This design was run with a modified .lib file in place of the original IHP SG13G2 PDK's. Gate delays, capacitances and power were changed (see the excerpt below), so these are not the results of the original IHP SG13G2. The PDK's .lef, .gds and wire RC files are unchanged.

### src/rtl/jtframe_ps2_pkg.sv
// Shared scancode constants, receiver state encoding and key-index lookup
// for the PS/2 debug keyboard path.
package jtframe_ps2_pkg;

  localparam logic [7:0] SC_E0    = 8'hE0;
  localparam logic [7:0] SC_F0    = 8'hF0;
  localparam logic [7:0] SC_E1    = 8'hE1;
  localparam logic [7:0] SC_LSHFT = 8'h12;
  localparam logic [7:0] SC_RSHFT = 8'h59;
  localparam logic [7:0] SC_CTRL  = 8'h14;
  localparam logic [7:0] SC_PLUS  = 8'h79;
  localparam logic [7:0] SC_MINUS = 8'h7B;
  localparam logic [7:0] SC_RST   = 8'h7C;
  localparam logic [7:0] SC_F1    = 8'h05;
  localparam logic [7:0] SC_F2    = 8'h06;
  localparam logic [7:0] SC_F3    = 8'h04;
  localparam logic [7:0] SC_F4    = 8'h0C;
  localparam logic [7:0] SC_D1    = 8'h16;
  localparam logic [7:0] SC_D2    = 8'h1E;
  localparam logic [7:0] SC_D3    = 8'h26;
  localparam logic [7:0] SC_D4    = 8'h25;
  localparam logic [7:0] SC_D5    = 8'h2E;
  localparam logic [7:0] SC_D6    = 8'h36;
  localparam logic [7:0] SC_D7    = 8'h3D;
  localparam logic [7:0] SC_D8    = 8'h3E;

  typedef enum logic [1:0] {
    ST_IDLE   = 2'd0,
    ST_DATA   = 2'd1,
    ST_PARITY = 2'd2,
    ST_STOP   = 2'd3
  } rx_state_t;

  // Bit positions in the held-key register; K_NONE marks an unmapped code
  localparam int          NKEYS    = 19;
  localparam logic [4:0]  K_LSHIFT = 5'd0;
  localparam logic [4:0]  K_RSHIFT = 5'd1;
  localparam logic [4:0]  K_LCTRL  = 5'd2;
  localparam logic [4:0]  K_RCTRL  = 5'd3;
  localparam logic [4:0]  K_PLUS   = 5'd4;
  localparam logic [4:0]  K_MINUS  = 5'd5;
  localparam logic [4:0]  K_RST    = 5'd6;
  localparam logic [4:0]  K_GFX    = 5'd7;
  localparam logic [4:0]  K_DIG    = 5'd11;
  localparam logic [4:0]  K_NONE   = 5'd31;

  function automatic logic [4:0] key_idx(input logic [7:0] code, input logic ext);
    key_idx = K_NONE;
    if (ext) begin
      if (code == SC_CTRL) key_idx = K_RCTRL;
    end else begin
      case (code)
        SC_LSHFT: key_idx = K_LSHIFT;
        SC_RSHFT: key_idx = K_RSHIFT;
        SC_CTRL:  key_idx = K_LCTRL;
        SC_PLUS:  key_idx = K_PLUS;
        SC_MINUS: key_idx = K_MINUS;
        SC_RST:   key_idx = K_RST;
        SC_F1:    key_idx = K_GFX;
        SC_F2:    key_idx = K_GFX + 5'd1;
        SC_F3:    key_idx = K_GFX + 5'd2;
        SC_F4:    key_idx = K_GFX + 5'd3;
        SC_D1:    key_idx = K_DIG;
        SC_D2:    key_idx = K_DIG + 5'd1;
        SC_D3:    key_idx = K_DIG + 5'd2;
        SC_D4:    key_idx = K_DIG + 5'd3;
        SC_D5:    key_idx = K_DIG + 5'd4;
        SC_D6:    key_idx = K_DIG + 5'd5;
        SC_D7:    key_idx = K_DIG + 5'd6;
        SC_D8:    key_idx = K_DIG + 5'd7;
        default:  key_idx = K_NONE;
      endcase
    end
  endfunction

endpackage

### src/rtl/jtframe_debug_keys_if.sv
// Byte bus from the PS/2 frame receiver to the scancode decoder.
interface jtframe_debug_keys_if;
  logic [7:0] data;
  logic       stb;
  logic       err;
  logic       par_err;

  modport master (output data, stb, err, par_err);
  modport slave  (input  data, stb, err, par_err);
endinterface

### src/rtl/jtframe_ps2_rx.sv
// PS/2 device-to-host frame receiver: pin synchronisers, clock glitch filter,
// bit FSM, mid-frame timeout and parity/stop check.
module jtframe_ps2_rx
  import jtframe_ps2_pkg::*;
#(
  parameter int FILT    = 8,
  parameter int TIMEOUT = 50000
)(
  input  logic clk,
  input  logic rst_n,
  input  logic ps2_clk,
  input  logic ps2_data,
  jtframe_debug_keys_if.master rx
);

  localparam int FW = $clog2(FILT + 1);

  logic [1:0]    clk_s, dat_s;
  logic [FW-1:0] fcnt;
  logic          filt, fall;
  rx_state_t     st;
  logic [2:0]    bcnt;
  logic          par;
  logic [15:0]   tcnt;

  always_ff @(posedge clk or negedge rst_n) begin
    if (!rst_n) begin
      clk_s <= 2'b11;
      dat_s <= 2'b11;
    end else begin
      clk_s <= {clk_s[0], ps2_clk};
      dat_s <= {dat_s[0], ps2_data};
    end
  end

  // A new level is taken only after FILT consecutive cycles of disagreement
  always_ff @(posedge clk or negedge rst_n) begin
    if (!rst_n) begin
      filt <= 1'b1;
      fcnt <= '0;
    end else if (clk_s[1] == filt) begin
      fcnt <= '0;
    end else if (fcnt == FW'(FILT - 1)) begin
      filt <= clk_s[1];
      fcnt <= '0;
    end else begin
      fcnt <= fcnt + 1'b1;
    end
  end

  assign fall = filt & ~clk_s[1] & (fcnt == FW'(FILT - 1));

  always_ff @(posedge clk or negedge rst_n) begin
    if (!rst_n) begin
      st         <= ST_IDLE;
      bcnt       <= '0;
      par        <= 1'b0;
      tcnt       <= '0;
      rx.data    <= '0;
      rx.stb     <= 1'b0;
      rx.err     <= 1'b0;
      rx.par_err <= 1'b0;
    end else begin
      rx.stb     <= 1'b0;
      rx.err     <= 1'b0;
      rx.par_err <= 1'b0;
      if (fall) begin
        tcnt <= '0;
        case (st)
          ST_IDLE: if (!dat_s[1]) begin
            st   <= ST_DATA;
            bcnt <= '0;
          end
          ST_DATA: begin
            rx.data <= {dat_s[1], rx.data[7:1]};
            bcnt    <= bcnt + 1'b1;
            if (bcnt == 3'd7) st <= ST_PARITY;
          end
          ST_PARITY: begin
            par <= dat_s[1];
            st  <= ST_STOP;
          end
          default: begin
            st <= ST_IDLE;
            if (dat_s[1] && (^rx.data ^ par)) begin
              rx.stb <= 1'b1;
            end else begin
              rx.err     <= 1'b1;
              rx.par_err <= 1'b1;
            end
          end
        endcase
      end else if (st == ST_IDLE) begin
        tcnt <= '0;
      end else if (tcnt == 16'(TIMEOUT - 1)) begin
        rx.err <= 1'b1;
        st     <= ST_IDLE;
        tcnt   <= '0;
      end else begin
        tcnt <= tcnt + 1'b1;
      end
    end
  end

endmodule

### src/rtl/jtframe_debug_keys.sv
// PS/2 scancode set 2 decoder producing held-key levels for the debug
// overlay; E0/F0 prefixes tracked as flags, E1 (Pause) bytes skipped.
module jtframe_debug_keys
  import jtframe_ps2_pkg::*;
#(
  parameter int FILT    = 8,
  parameter int TIMEOUT = 50000
)(
  input  logic       clk,
  input  logic       rst_n,
  input  logic       ps2_clk,
  input  logic       ps2_data,
  output logic       shift,
  output logic       ctrl,
  output logic       debug_plus,
  output logic       debug_minus,
  output logic       debug_rst,
  output logic [3:0] key_gfx,
  output logic [7:0] key_digit,
  output logic       byte_stb,
  output logic       frame_err
);

  jtframe_debug_keys_if bus();

  jtframe_ps2_rx #(.FILT(FILT), .TIMEOUT(TIMEOUT)) u_rx (
    .clk      (clk),
    .rst_n    (rst_n),
    .ps2_clk  (ps2_clk),
    .ps2_data (ps2_data),
    .rx       (bus.master)
  );

  logic             ext, brk;
  logic [2:0]       skip;
  logic [4:0]       idx;
  logic [NKEYS-1:0] keys, hit;

  assign idx = key_idx(bus.data, ext);

  always_comb begin
    hit = '0;
    for (int i = 0; i < NKEYS; i++) hit[i] = (idx == 5'(i));
  end

  // A bad frame drops any half-received prefix; a timeout leaves it intact
  always_ff @(posedge clk or negedge rst_n) begin
    if (!rst_n) begin
      ext  <= 1'b0;
      brk  <= 1'b0;
      skip <= '0;
      keys <= '0;
    end else if (bus.stb) begin
      if (skip != 3'd0) begin
        skip <= skip - 1'b1;
      end else if (bus.data == SC_E0) begin
        ext <= 1'b1;
      end else if (bus.data == SC_F0) begin
        brk <= 1'b1;
      end else if (bus.data == SC_E1) begin
        skip <= 3'd7;
      end else begin
        keys <= brk ? (keys & ~hit) : (keys | hit);
        ext  <= 1'b0;
        brk  <= 1'b0;
      end
    end else if (bus.par_err) begin
      ext <= 1'b0;
      brk <= 1'b0;
    end
  end

  assign shift       = keys[K_LSHIFT] | keys[K_RSHIFT];
  assign ctrl        = keys[K_LCTRL]  | keys[K_RCTRL];
  assign debug_plus  = keys[K_PLUS];
  assign debug_minus = keys[K_MINUS];
  assign debug_rst   = keys[K_RST];
  assign key_gfx     = keys[K_GFX +: 4];
  assign key_digit   = keys[K_DIG +: 8];
  assign byte_stb    = bus.stb;
  assign frame_err   = bus.err;

endmodule

### config.mk
export PLATFORM = ihp-sg13g2
export DESIGN_NAME = jtframe_debug_keys
export DESIGN_NICKNAME = d
export VERILOG_FILES = /design/src/rtl/jtframe_ps2_pkg.sv /design/src/rtl/jtframe_debug_keys_if.sv /design/src/rtl/jtframe_ps2_rx.sv /design/src/rtl/jtframe_debug_keys.sv
export SDC_FILE = /design/constraint.sdc
export NUM_CORES = 1
export LEC_CHECK = 0
export BUFFER_PORTS_ARGS = -buffer_cell sg13g2_buf_2
export CAP_MARGIN = 0
export CORE_MARGIN = 20
export CORE_UTILIZATION = 40
export CTS_CLUSTER_SIZE = 4
export DETAILED_ROUTE_END_ITERATION = 8
export LIB_FILES = /design/modified/sg13g2_stdcell_typ_1p20V_25C.lib
export PLACE_DENSITY = 0.66
export SYNTH_ARGS = -nofsm -noshare
export SYNTH_HDL_FRONTEND = slang
export SYNTH_SLANG_ARGS = --single-unit
### constraint.sdc
create_clock -name clk -period 0.98 [get_ports clk]
set_clock_uncertainty 0.15 [all_clocks]
set_input_delay 0.147 -clock clk [delete_from_list [all_inputs] [get_ports clk]]
set_output_delay 0.147 -clock clk [all_outputs]
set_load 0.02 [all_outputs]
### ihp-sg13g2_excerpts/config.mk
# From ihp-sg13g2/config.mk (excerpt)
# A value set with ?= is a default, which the design's own settings replace.
export DONT_USE_CELLS += \
sg13g2_lgcp_1 \
sg13g2_sighold \
sg13g2_slgcp_1 \
sg13g2_dfrbp_2
export MIN_ROUTING_LAYER    ?= Metal2
export MAX_ROUTING_LAYER    ?= Metal5
### ihp-sg13g2_excerpts/tech.lef
# From ihp-sg13g2/lef/sg13g2_tech.lef (excerpt)
LAYER Metal1
  TYPE ROUTING ;
  DIRECTION HORIZONTAL ;
  PITCH 0.42 ;
  WIDTH 0.16 ;
END Metal1
LAYER Metal2
  TYPE ROUTING ;
  DIRECTION VERTICAL ;
  PITCH 0.48 ;
  WIDTH 0.20 ;
END Metal2
LAYER Metal3
  TYPE ROUTING ;
  DIRECTION HORIZONTAL ;
  PITCH 0.42 ;
  WIDTH 0.20 ;
END Metal3
LAYER Metal4
  TYPE ROUTING ;
  DIRECTION VERTICAL ;
  PITCH 0.48 ;
  WIDTH 0.20 ;
END Metal4
LAYER Metal5
  TYPE ROUTING ;
  DIRECTION HORIZONTAL ;
  PITCH 0.42 ;
  WIDTH 0.20 ;
END Metal5
# From ihp-sg13g2/lef/sg13g2_stdcell.lef (excerpt)
SITE CoreSite
  CLASS CORE ;
  SIZE 0.48 BY 3.78 ;
END CoreSite
### ihp-sg13g2_excerpts/setRC.tcl
# From ihp-sg13g2/setRC.tcl (excerpt)
# kohm/um and pF/um, for estimates until the routed wires are extracted.
set_layer_rc -layer Metal2 -resistance 2.53519E-03 -capacitance 1.69121E-04
set_layer_rc -layer Metal3 -resistance 1.54329E-03 -capacitance 1.82832E-04
set_layer_rc -layer Metal4 -resistance 6.31424E-04 -capacitance 1.66454E-04
set_layer_rc -layer Metal5 -resistance 6.84051E-04 -capacitance 8.57431E-05
set_wire_rc -signal -resistance 2.07259E-03 -capacitance 1.73072E-04
set_wire_rc -clock -resistance 2.48603E-03 -capacitance 1.44812E-04
### ihp-sg13g2_excerpts/modified/cells.lib
/* Modified .lib (not the original IHP SG13G2 values) */
/* Excerpt of the modified library that the flow read. It holds, for a selection of cell families,
   the type with the most total area after synthesis. Some cells of the worst setup path after
   layout are included. Delay tables are given for some arcs of that path, cut to the rows and
   columns near its slews and loads. Of an arc's conditions, only those that set its delay on the
   path are kept. The other tables are samples, cut to their first index points. Everything else is
   left out. */
/* /design/modified/sg13g2_stdcell_typ_1p20V_25C.lib (modified) */
library (sg13g2_stdcell_typ_1p20V_25C) {
  delay_model : table_lookup;
  capacitive_load_unit (1,pf);
  leakage_power_unit : "1pW";
  time_unit : "1ns";
  voltage_unit : "1V";
  nom_voltage : 1.2;
  power_lut_template (POWER_7x7ds1) {
    variable_1 : input_transition_time;
    variable_2 : total_output_net_capacitance;
  }
  lu_table_template (TIMING_DELAY_7x7ds1) {
    variable_1 : input_net_transition;
    variable_2 : total_output_net_capacitance;
  }
  power_lut_template (passive_POWER_7x1ds1) {
    variable_1 : input_transition_time;
  }
  cell (sg13g2_a21o_1) {
    area : 12.7008;
    cell_leakage_power : 357.749;
    pin (X) {
      direction : "output";
      function : "((A1*A2)+B1)";
      timing () {
        related_pin : "A1";
        timing_sense : positive_unate;
        timing_type : combinational;
        cell_rise (TIMING_DELAY_7x7ds1) {
          index_1 ("0.0186, 0.0966");
          index_2 ("0.001, 0.0234");
          values ( \
            "0.0452305, 0.0848176", \
            "0.0653201, 0.104977" \
          );
        }
      }
    }
    pin (A1) {
      direction : "input";
      capacitance : 0.00228277;
    }
    pin (A2) {
      direction : "input";
      capacitance : 0.00235817;
    }
    pin (B1) {
      direction : "input";
      capacitance : 0.00221057;
    }
  }
  cell (sg13g2_and2_1) {
    area : 9.072;
    cell_leakage_power : 191.278;
    pin (X) {
      direction : "output";
      function : "(A*B)";
      timing () {
        related_pin : "A";
        timing_sense : positive_unate;
        timing_type : combinational;
        cell_rise (TIMING_DELAY_7x7ds1) {
          index_1 ("0.0186, 0.0966");
          index_2 ("0.001, 0.0234, 0.039");
          values ( \
            "0.0397785, 0.0810492, 0.107271", \
            "0.0590923, 0.100947, 0.127123" \
          );
        }
      }
    }
    pin (A) {
      direction : "input";
      capacitance : 0.00226288;
    }
    pin (B) {
      direction : "input";
      capacitance : 0.00225715;
    }
  }
  cell (sg13g2_buf_1) {
    area : 7.2576;
    cell_leakage_power : 188.642;
    pin (X) {
      direction : "output";
      function : "A";
      timing () {
        related_pin : "A";
        timing_sense : positive_unate;
        timing_type : combinational;
        cell_rise (TIMING_DELAY_7x7ds1) {
          index_1 ("0.0186, 0.0966, 0.174");
          index_2 ("0.001, 0.0234, 0.039");
          values ( \
            "0.0337966, 0.0784142, 0.108046", \
            "0.0564225, 0.101475, 0.131155", \
            "0.0705758, 0.11613, 0.145753" \
          );
        }
      }
    }
    pin (A) {
      direction : "input";
      capacitance : 0.0026029;
    }
  }
  cell (sg13g2_dfrbpq_1) {
    area : 48.9888;
    cell_leakage_power : 1005.72;
    pin (Q) {
      direction : "output";
      function : "IQ";
    }
    pin (CLK) {
      direction : "input";
      capacitance : 0.00252041;
      internal_power () {
        rise_power (passive_POWER_7x1ds1) {
          index_1 ("0.0186, 0.0966");
          values ( \
            "0.00740136, 0.00714254" \
          );
        }
      }
    }
    pin (D) {
      direction : "input";
      capacitance : 0.00129185;
    }
    pin (RESET_B) {
      direction : "input";
      capacitance : 0.00462886;
    }
    ff (IQ,IQN) {
      clear : "RESET_B'";
      clocked_on : "CLK";
      next_state : "D";
    }
  }
  cell (sg13g2_dfrbpq_2) {
    area : 50.8032;
    pin (Q) {
      direction : "output";
      function : "IQ";
      timing () {
        related_pin : "CLK";
        timing_sense : non_unate;
        timing_type : rising_edge;
        cell_fall (TIMING_DELAY_7x7ds1) {
          index_1 ("0.0186, 0.0966");
          index_2 ("0.001, 0.0468");
          values ( \
            "0.126765, 0.174168", \
            "0.155323, 0.202672" \
          );
        }
      }
    }
    pin (CLK) {
      direction : "input";
      capacitance : 0.00252894;
    }
    pin (D) {
      direction : "input";
      capacitance : 0.00129518;
    }
    pin (RESET_B) {
      direction : "input";
      capacitance : 0.00466896;
    }
    ff (IQ,IQN) {
      clear : "RESET_B'";
      clocked_on : "CLK";
      next_state : "D";
    }
  }
  cell (sg13g2_inv_1) {
    area : 5.4432;
    cell_leakage_power : 135.457;
    pin (Y) {
      direction : "output";
      function : "!(A)";
      timing () {
        related_pin : "A";
        timing_sense : negative_unate;
        timing_type : combinational;
        cell_rise (TIMING_DELAY_7x7ds1) {
          index_1 ("0.0186, 0.0966");
          index_2 ("0.001, 0.0234, 0.039");
          values ( \
            "0.0117219, 0.0483912, 0.0730381", \
            "0.022705, 0.072606, 0.0982349" \
          );
        }
      }
    }
    pin (A) {
      direction : "input";
      capacitance : 0.00240866;
    }
  }
  cell (sg13g2_mux2_1) {
    area : 18.144;
    cell_leakage_power : 298.07;
    pin (X) {
      direction : "output";
      function : "(!S*A0)+(S*A1)";
      timing () {
        related_pin : "A1";
        timing_sense : positive_unate;
        timing_type : combinational;
        cell_fall (TIMING_DELAY_7x7ds1) {
          index_1 ("0.0186, 0.0966, 0.174");
          index_2 ("0.001, 0.0234");
          values ( \
            "0.0960236, 0.17005", \
            "0.127388, 0.202393", \
            "0.151172, 0.22828" \
          );
        }
      }
      timing () {
        related_pin : "S";
        timing_sense : negative_unate;
        timing_type : combinational;
        when : "(A0 * !A1)";
        cell_fall (TIMING_DELAY_7x7ds1) {
          index_1 ("0.0186, 0.0966");
          index_2 ("0.001, 0.0234");
          values ( \
            "0.137221, 0.202637", \
            "0.170272, 0.235617" \
          );
        }
      }
      internal_power () {
        related_pin : "S";
        rise_power (POWER_7x7ds1) {
          index_1 ("0.0186, 0.0966");
          index_2 ("0.001, 0.0234, 0.039");
          values ( \
            "0.00816909, 0.00851163, 0.00853638", \
            "0.00808689, 0.00841206, 0.00846462" \
          );
        }
      }
    }
    pin (A0) {
      direction : "input";
      capacitance : 0.00294738;
    }
    pin (A1) {
      direction : "input";
      capacitance : 0.00305769;
    }
    pin (S) {
      direction : "input";
      capacitance : 0.00535333;
    }
  }
  cell (sg13g2_nand2_1) {
    area : 7.2576;
    cell_leakage_power : 142.992;
    pin (Y) {
      direction : "output";
      function : "!(A*B)";
    }
    pin (A) {
      direction : "input";
      capacitance : 0.00230874;
    }
    pin (B) {
      direction : "input";
      capacitance : 0.0023825;
    }
  }
  cell (sg13g2_nand3b_1) {
    area : 12.7008;
    pin (Y) {
      direction : "output";
      function : "!(!A_N*B*C)";
      timing () {
        related_pin : "A_N";
        timing_sense : positive_unate;
        timing_type : combinational;
        cell_fall (TIMING_DELAY_7x7ds1) {
          index_1 ("0.0186, 0.0966");
          index_2 ("0.001, 0.0234, 0.039");
          values ( \
            "0.0670103, 0.18837, 0.270493", \
            "0.0947839, 0.216161, 0.298518" \
          );
        }
      }
    }
    pin (A_N) {
      direction : "input";
      capacitance : 0.00177805;
    }
    pin (B) {
      direction : "input";
      capacitance : 0.00237847;
    }
    pin (C) {
      direction : "input";
      capacitance : 0.00239187;
    }
  }
  cell (sg13g2_nor2_1) {
    area : 7.2576;
    cell_leakage_power : 131.019;
    pin (Y) {
      direction : "output";
      function : "!(A+B)";
      timing () {
        related_pin : "B";
        timing_sense : negative_unate;
        timing_type : combinational;
        cell_rise (TIMING_DELAY_7x7ds1) {
          index_1 ("0.0186, 0.0966, 0.174, 0.3294");
          index_2 ("0.001, 0.0234, 0.039");
          values ( \
            "0.0198485, 0.094015, 0.144467", \
            "0.0326582, 0.113785, 0.164293", \
            "0.0395776, 0.132411, 0.18364", \
            "0.0490205, 0.165125, 0.22165" \
          );
        }
      }
      internal_power () {
        related_pin : "B";
        rise_power (POWER_7x7ds1) {
          index_1 ("0.0186, 0.0966");
          index_2 ("0.001, 0.0234");
          values ( \
            "0.00152439, 0.00180951", \
            "0.00146746, 0.00163666" \
          );
        }
      }
    }
    pin (A) {
      direction : "input";
      capacitance : 0.00228051;
    }
    pin (B) {
      direction : "input";
      capacitance : 0.00218929;
    }
  }
  cell (sg13g2_o21ai_1) {
    area : 9.072;
    cell_leakage_power : 245.682;
    pin (Y) {
      direction : "output";
      function : "!((A1+A2)*B1)";
      timing () {
        related_pin : "A2";
        timing_sense : negative_unate;
        timing_type : combinational;
        cell_rise (TIMING_DELAY_7x7ds1) {
          index_1 ("0.0186, 0.0966, 0.174");
          index_2 ("0.001, 0.0234, 0.039");
          values ( \
            "0.039769, 0.147128, 0.22014", \
            "0.0597702, 0.171355, 0.244607", \
            "0.0738086, 0.195021, 0.268571" \
          );
        }
      }
    }
    pin (A1) {
      direction : "input";
      capacitance : 0.0034727;
    }
    pin (A2) {
      direction : "input";
      capacitance : 0.00344082;
    }
    pin (B1) {
      direction : "input";
      capacitance : 0.00330592;
    }
  }
  cell (sg13g2_or2_1) {
    area : 9.072;
    cell_leakage_power : 263.11;
    pin (X) {
      direction : "output";
      function : "(A+B)";
    }
    pin (A) {
      direction : "input";
      capacitance : 0.00237;
    }
    pin (B) {
      direction : "input";
      capacitance : 0.00220524;
    }
  }
  cell (sg13g2_or4_1) {
    area : 14.5152;
    pin (X) {
      direction : "output";
      function : "(A+B+C+D)";
      timing () {
        related_pin : "D";
        timing_sense : positive_unate;
        timing_type : combinational;
        cell_rise (TIMING_DELAY_7x7ds1) {
          index_1 ("0.0186, 0.0966");
          index_2 ("0.001, 0.0234");
          values ( \
            "0.0333362, 0.071855", \
            "0.0548363, 0.0938927" \
          );
        }
      }
    }
    pin (A) {
      direction : "input";
      capacitance : 0.00248434;
    }
    pin (B) {
      direction : "input";
      capacitance : 0.00239726;
    }
    pin (C) {
      direction : "input";
      capacitance : 0.00236581;
    }
    pin (D) {
      direction : "input";
      capacitance : 0.002287;
    }
  }
  cell (sg13g2_xnor2_1) {
    area : 14.5152;
    cell_leakage_power : 334.999;
    pin (Y) {
      direction : "output";
      function : "!(A^B)";
      timing () {
        related_pin : "A";
        timing_sense : non_unate;
        timing_type : combinational;
        cell_rise (TIMING_DELAY_7x7ds1) {
          index_1 ("0.0186, 0.0966");
          index_2 ("0.001, 0.0234");
          values ( \
            "0.0516763, 0.177094", \
            "0.0778409, 0.207654" \
          );
        }
      }
    }
    pin (A) {
      direction : "input";
      capacitance : 0.00556557;
    }
    pin (B) {
      direction : "input";
      capacitance : 0.00503743;
    }
  }
}
(results with the modified .lib)
Word level (Yosys, flattened, before mapping)
Index checks and enable logic that the tools add are counted.
{ "classes": {"add_sub_neg": 4, "n_mul": 0, "div_mod_pow": 0, "order_cmp": 0, "n_eq_ne": 55, "shift": 0, "n_mux": 40, "bitwise_logic": 14, "reduce_logical": 19} }
{ "op_table": {"columns": ["operator", "n"], "rows": [
  ["$pmux 5 s18", 1],
  ["$eq 8x6->1 const B", 6],
  ["$mux 16", 3],
  ["$eq 5x4->1 const B", 8],
  ["$eq 8x5->1 const B", 4],
  ["$eq 8x7->1 const B", 4],
  ["$eq 8x3->1 const B", 3],
  ["$eq 8x8->1 const B", 3],
  ["$eq 5x3->1 const B", 4],
  ["$and 19x19->19", 1],
  ["$mux 1", 19],
  ["$mux 19", 1],
  ["$not 19->19", 1],
  ["$or 19x19->19", 1],
  ["$add 16x1->16 const B", 1],
  ["$eq 16x16->1 const B", 1],
  ["$reduce_and 4->1", 4],
  ["$eq 5x5->1 const B", 3],
  ["$mux 3", 5],
  ["$ne 3x3->1 const B", 4],
  ["$eq 5x2->1 const B", 2],
  ["$mux 2", 5],
  ["$mux 5", 2],
  ["$ne 2x2->1 const B", 5],
  ["28 further kinds", 41]
]} }
{ "totals": {"ff_bits": 66, "latchBits": 0, "ram_bits": 0, "mem_bits_ro": 0, "inputBits": 4, "elab_cells": 148, "n_memories": 0} }

Longest topological paths before layout
{ "logic_depth": {"depth_word": 7, "mapped_depth": 8, "mapped_depth_nobuf": 7} }

Cells and area by module
A second synthesis with hierarchy kept.
{ "unflattened": {"hier_cells": 357, "area_unflattened_um2": 6279.5} }
{ "by_module_without_submodules": {"columns": ["module", "instances", "cells_per_inst", "area_per_inst_um2"], "rows": [
  ["jtframe_ps2_rx", 1, 175, 3451.0],
  ["jtframe_debug_keys", 1, 182, 2828.5]
]} }

Least setup slack after synthesis
No wires, ideal clock.
{ "synth_path": {"kind": "flip-flop to flip-flop", "from": "register, netlist name u_rx.rx.data[1]", "to": "register keys[15]", "setup_time_ps": 93, "arrival_time_ps": 784, "slack_ps": -47, "path_stages_with_launch": 8, "n_path_buf": 0, "synth_period_minus_slack_ps": 1027, "cell_sequence": "dfrbpq_1 nand3b_1 mux2_1 o21ai_1 or4_1 nand4_1 nor2_1 mux2_1"} }
{ "synth_via": {"elab_chain_len": 7, "elab_cells_between_ends": 33} }
{ "synth_rtl": {"columns": ["item", "line_no", "rtl"], "rows": [
  ["$eq 8x6->1, or another cell as far along", "jtframe_ps2_pkg.sv:52", "case (code)"],
  ["$pmux 5 s18 or $mux 5 (tied branches)", "jtframe_ps2_pkg.sv:52, jtframe_ps2_pkg.sv:50", null],
  ["$mux 5", "jtframe_ps2_pkg.sv:49", "if (ext) begin"],
  ["$eq 5x4->1", "jtframe_debug_keys.sv:43", "for (int i = 0; i < NKEYS; i++) hit[i] = (idx == 5'(i));"],
  ["$not 19->19", "jtframe_debug_keys.sv:63", "keys <= brk ? (keys & ~hit) : (keys | hit);"],
  ["$and 19x19->19", "jtframe_debug_keys.sv:63", null],
  ["$mux 19", "jtframe_debug_keys.sv:63", null],
  ["end signal, assigned", "jtframe_debug_keys.sv:63", null],
  ["end, declared", "jtframe_debug_keys.sv:37", "logic [NKEYS-1:0] keys, hit;"]
]} }
Parallel ways exist; a longest one is shown, timed or not.
A chain may end at the register's enable or synchronous reset.

Worst setup path in the final report
{ "layout_path": {"from": "register, netlist name u_rx.rx.data[1]", "to": "register keys[15]"} }
{ "layout_via": {"elab_chain_len": 7, "elab_cells_between_ends": 33} }
{ "layout_rtl": {"columns": ["item", "line_no"], "rows": [
  ["$eq 8x6->1, or another cell as far along", "jtframe_ps2_pkg.sv:52"],
  ["$pmux 5 s18 or $mux 5 (tied branches)", "jtframe_ps2_pkg.sv:52, jtframe_ps2_pkg.sv:50"],
  ["$mux 5", "jtframe_ps2_pkg.sv:49"],
  ["$eq 5x4->1", "jtframe_debug_keys.sv:43"],
  ["$not 19->19", "jtframe_debug_keys.sv:63"],
  ["$and 19x19->19", "jtframe_debug_keys.sv:63"],
  ["$mux 19", "jtframe_debug_keys.sv:63"]
]} }
Parallel ways exist; a longest one is shown, timed or not.

Cells and area after synthesis, for the excerpt's cell types
{ "synth_cell_usage": {"columns": ["lib_cell", "n", "total_area_um2"], "rows": [
  ["dfrbpq_1", 66, 3233.3],
  ["mux2_1", 28, 508.0],
  ["nor2_1", 40, 290.3],
  ["xnor2_1", 15, 217.7],
  ["nand2_1", 29, 210.5],
  ["o21ai_1", 20, 181.4],
  ["buf_1", 16, 116.1],
  ["a21o_1", 8, 101.6],
  ["or2_1", 10, 90.7],
  ["inv_1", 16, 87.1],
  ["and2_1", 9, 81.6],
  ["nand3b_1", 5, 63.5],
  ["or4_1", 3, 43.5],
  ["types not in the excerpt (18)", 92, 1012.2],
  ["total", 357, 6237.7]
]} }

Cell delays on the worst setup path of the routed design
With extracted wires. A load is pins plus wire; the timer also models wire resistance, so a delay can differ from the table's value at that load.
{ "layout_launch": {"kind": "flip-flop to flip-flop", "launch_clk_at_ns": 0.2259} }
{ "layout_arcs": {"columns": ["lib_cell", "arc", "edges", "wire_delay_in_ns", "input_transition_ns", "output_load_pF", "cell_delay_ns", "t_out_ns"], "rows": [
  ["dfrbpq_2", "CLK -> Q", "rise -> fall", 0.0000, 0.0210, 0.0152, 0.1424, 0.3682],
  ["nand3b_1", "A_N -> Y", "fall -> fall", 0.0000, 0.0276, 0.0089, 0.1129, 0.4812],
  ["mux2_1", "A1 -> X", "fall -> fall", 0.0001, 0.0856, 0.0039, 0.1328, 0.6141],
  ["o21ai_1", "A2 -> Y", "fall -> rise", 0.0000, 0.0381, 0.0079, 0.0784, 0.6924],
  ["or4_1", "D -> X", "rise -> rise", 0.0001, 0.0760, 0.0112, 0.0668, 0.7594],
  ["nand4_1", "C -> Y", "rise -> fall", 0.0001, 0.0331, 0.0060, 0.1092, 0.8686],
  ["nor2_1", "B -> Y", "fall -> rise", 0.0001, 0.1019, 0.0101, 0.0664, 0.9351],
  ["mux2_1", "S -> X", "rise -> fall", 0.0002, 0.0611, 0.0020, 0.1582, 1.0934]
]} }
{ "layout_path_end": {"arrival_time_ns": 1.0934, "required_ns": 0.9683, "slack_ns": -0.1251} }

(results with the modified .lib)
==> metrics.cfg <==
[cells_and_area]
postLayoutCoreUtil=0.526
instances_no_fill=506
area_delta_synth_final_pct=26.8
antennaDiodeCount=0
layout-drive-gt1-share=0.196
nNetsFinal=498

[global_routing]
number_of_antenna_violations_at_the_first_check_in_global_routing=0
maximum_number_of_pins_on_one_net_before_global_route_repair=17
gr-usage-all-layers=0.0548
first_global_vias=2886
grt_overflow_total=0
grt_pass1_wl_um=16900

[sta]
timing_hold_violations_final=0
fmax_mhz=905
finalMaxSlewViolations=0
period_share=1.13
drv_fanout=1
setup_slack_ns=-0.125
max_slew.worst_pin.slew_ns=0.144
relative_slew_margins=0.943
timing.final.setup_violations=24
rsz0062_at_grt=yes
layout_min_cycle_time_ns=1.11

[route]
post-route-drc-count=0
drt.antenna.violating_nets=0
detail_route.vias_per_cell=5.65
detail_route.wirelength_um=10500
detail_route.wl_per_cell_um=20.8
route.vias.total=2858
drt_pre_antenna_iters=4
first_iter_violations=134

[clocking]
inserted_clock_buffers=17
cts_tree=done
maximum_level_of_the_cts_h_tree=4
cts.clk_slew.worst_paths_ns=0.02
cts.root.buffer_cell=sg13g2_buf_4
clkSinkCount=66
insertion_delay_ns=0.23
cts_buffer_depth=2

[run_status]
run_status=finished with violations
violations=max-fanout violations, negative setup slack

[yosys]
synth-compound-area-share=0.0677
yosys_warnings=1
ys_seq_area_frac=0.518
syn_avg_cell_area_sq_um=17.5
ys_ff_latch=66
synthXorXnorAreaFrac=0.0628
synth-simple-area-share=0.229
dominantRegCellSynth=sg13g2_dfrbpq_1
synth_comb_area_leader=simple AND/OR/NAND/NOR gates
synth.distinct_cells=31
synthMuxAreaShare=0.0814
netlist_instances=357
synthesis.area_sq_um=6240
syn-num-nets=361

[placement]
port_buffers=22
post-place-ws_ns=-0.154
inst_count_dp=447
gp_routability_congestion=0.472
post-dp-hpwl_um=7660

[floorplan]
die_w_um=165
tap-cell-count=0
starting_density_of_the_core=0.415
design.core.area_sq_um=15000
ios=23
height_of_the_chip_um=165
fp-row-count=32
fp.dieArea_sq_um=27200

[setup_path]
timing.critical_path.required_ns=0.97
criticalPathCategory=flip-flop to flip-flop
crit_path_start_kind=flip-flop
critPathCaptureType=flip-flop
critPathMaxFanout=3
cp.arrival_ns=1.09

[pwr]
vdd_ir_drop_max_mv=4.79
pwr_density_cell_nw_per_um2=533
leakage_nw=1000

[flow_run]
reported_max_cap_violation_count=0

[min_path]
worstHoldPathType=flip-flop to flip-flop

cell type report:
type	instances	area [sq um]
Clock buffer	31	494
Fill cell	860	7130
Inverter	16	92.5
Timing Repair Buffer	139	1200
Sequential cell	66	3250
Multi-Input combinational cell	254	2870
through the flow:
step / hold WS, ns / cell area (sq um) / TNS [ns] / power (mW)
detailed placement: -0.00980 / 6970 / -2.09 / 2.75
CTS: 0.0570 / 7730 / -1.98 / 4.26
global placement: -0.0102 / 6970 / -1.68 / 2.74
global route: 0.0569 / 7910 / -3.50 / 4.40
floorplan: -0.0117 / 6240 / -0.0540 / 2.66
finish: 0.0575 / 7910 / -1.91 / 4.22
power breakdown:
group          switching, mW  internal [mW]
Sequential            0.0382           2.53
Combinational          0.122         0.0578
Clock                  0.777          0.690
Total                  0.937           3.28
synthesized netlist by cell type, types with 2 or more instances:
| master | instances | share of area |
|---|---|---|
| sg13g2_nor4_1 | 10 | 0.017 |
| sg13g2_o21ai_1 | 20 | 0.029 |
| sg13g2_or2_1 | 10 | 0.015 |
| sg13g2_buf_1 | 16 | 0.019 |
| sg13g2_inv_1 | 16 | 0.014 |
| sg13g2_nand3b_1 | 5 | 0.010 |
| sg13g2_nand4_1 | 6 | 0.010 |
| sg13g2_dfrbpq_1 | 66 | 0.52 |
| sg13g2_and2_1 | 9 | 0.013 |
| sg13g2_nand3_1 | 14 | 0.020 |
| sg13g2_a21oi_1 | 5 | 0.0073 |
| sg13g2_a221oi_1 | 2 | 0.0047 |
| sg13g2_nor2b_1 | 6 | 0.0087 |
| sg13g2_a21o_1 | 8 | 0.016 |
| sg13g2_nor3_1 | 7 | 0.010 |
| sg13g2_nor3_2 | 2 | 0.0052 |
| sg13g2_or4_1 | 3 | 0.0070 |
| sg13g2_and3_1 | 4 | 0.0081 |
| sg13g2_nand2_1 | 29 | 0.034 |
| sg13g2_nand2b_1 | 7 | 0.010 |
| sg13g2_a22oi_1 | 6 | 0.010 |
| sg13g2_xor2_1 | 12 | 0.028 |
| sg13g2_buf_2 | 4 | 0.0058 |
| sg13g2_xnor2_1 | 15 | 0.035 |
| sg13g2_nor2_1 | 40 | 0.047 |
| sg13g2_mux2_1 | 28 | 0.081 |
| sg13g2_and4_1 | 3 | 0.0070 |
placed cells by master, fill, tap and decap left out, types with 2 or more instances in the layout:
cell | Yosys | final
sg13g2_buf_2 | 4 | 35
sg13g2_nand2_2 | 1 | 12
sg13g2_nor3_1 | 7 | 4
sg13g2_nand2b_2 | 1 | 4
sg13g2_or2_1 | 10 | 10
sg13g2_nand4_1 | 6 | 6
sg13g2_nor2b_1 | 6 | 6
sg13g2_nor2_1 | 40 | 37
sg13g2_a21oi_1 | 5 | 5
sg13g2_nor4_2 | 0 | 3
sg13g2_nor3_2 | 2 | 5
sg13g2_nor2_2 | 0 | 3
sg13g2_o21ai_1 | 20 | 20
sg13g2_and3_1 | 4 | 3
sg13g2_dfrbpq_2 | 0 | 11
sg13g2_and2_1 | 9 | 8
sg13g2_inv_1 | 16 | 15
sg13g2_nand2b_1 | 7 | 4
sg13g2_xor2_1 | 12 | 12
sg13g2_or4_1 | 3 | 3
sg13g2_dfrbpq_1 | 66 | 55
sg13g2_a21o_1 | 8 | 8
sg13g2_and4_1 | 3 | 3
sg13g2_a221oi_1 | 2 | 2
sg13g2_mux2_1 | 28 | 28
sg13g2_buf_8 | 0 | 20
sg13g2_nand3b_1 | 5 | 5
sg13g2_dlygate4sd3_1 | 0 | 5
sg13g2_nor4_1 | 10 | 7
sg13g2_xnor2_1 | 15 | 15
sg13g2_a22oi_1 | 6 | 6
sg13g2_nand3_1 | 14 | 14
sg13g2_buf_4 | 1 | 3
sg13g2_nand2_1 | 29 | 18
sg13g2_buf_1 | 16 | 107
sequential cells by signal (all words and copies together), names as in the netlist:
signal,count
u_rx.dat_s,2
u_rx.filt,1
u_rx.rx.par_err,1
skip,3
u_rx.rx.data,8
keys,19
u_rx.bcnt,3
ext,1
u_rx.fcnt,4
u_rx.tcnt,16
u_rx.clk_s,2
u_rx.rx.err,1
u_rx.rx.stb,1
u_rx.st,2
u_rx.par,1
brk,1
worst max-delay path: stages, from the launching register on:
cell and delay [ns]:
sg13g2_dfrbpq_2 0.14, sg13g2_nand3b_1 0.11, sg13g2_mux2_1 0.13, sg13g2_o21ai_1 0.08
sg13g2_or4_1 0.07, sg13g2_nand4_1 0.11, sg13g2_nor2_1 0.07, sg13g2_mux2_1 0.16
per-layer routing:
layer / up-vias / wire, um / global-route usage
Metal5: - / 0 / 0
Metal4: 0 / 255 / 0
Metal3: 49 / 4340 / 0.0821
Metal2: 1248 / 5930 / 0.144
Metal1: 1561 / - / -
kinds of logic after synthesis:
| kind of cell | after synthesis |
|---|---|
| compound gates | 41 |
| flops | 66 |
| xor+xnor | 27 |
| mux | 28 |
| simple gates | 158 |
| buf+inv | 37 |
worst paths after layout:
| path | cells after the start | slack (ns) | end | from |
|---|---|---|---|---|
| max | 7 | -0.13 | keys[15] | u_rx.rx.data[1] |
| max reg2reg | 7 | -0.13 | keys[15] | u_rx.rx.data[1] |
| max in group asynchronous | 4 | 0.28 | u_rx.rx.data[2] | rst_n |
| min reg2reg | 2 | 0.06 | skip[2] | skip[2] |
| min in group asynchronous | 2 | 0.17 | u_rx.tcnt[11] | rst_n |
| min | 2 | 0.06 | skip[2] | skip[2] |
repair_timing:
item / 4_1_cts / 5_1_grt
cloned: 0 / 0
endpoints found under the setup margin: 24 / 46
hold buffers: 5 / 0
pin swaps: 21 / 23
setup buffers: 12 / 14
endpoints found under the hold margin: 9 / 0
resized for setup: 27 / 20
Note: power is estimated with default switching activity, not from simulation.
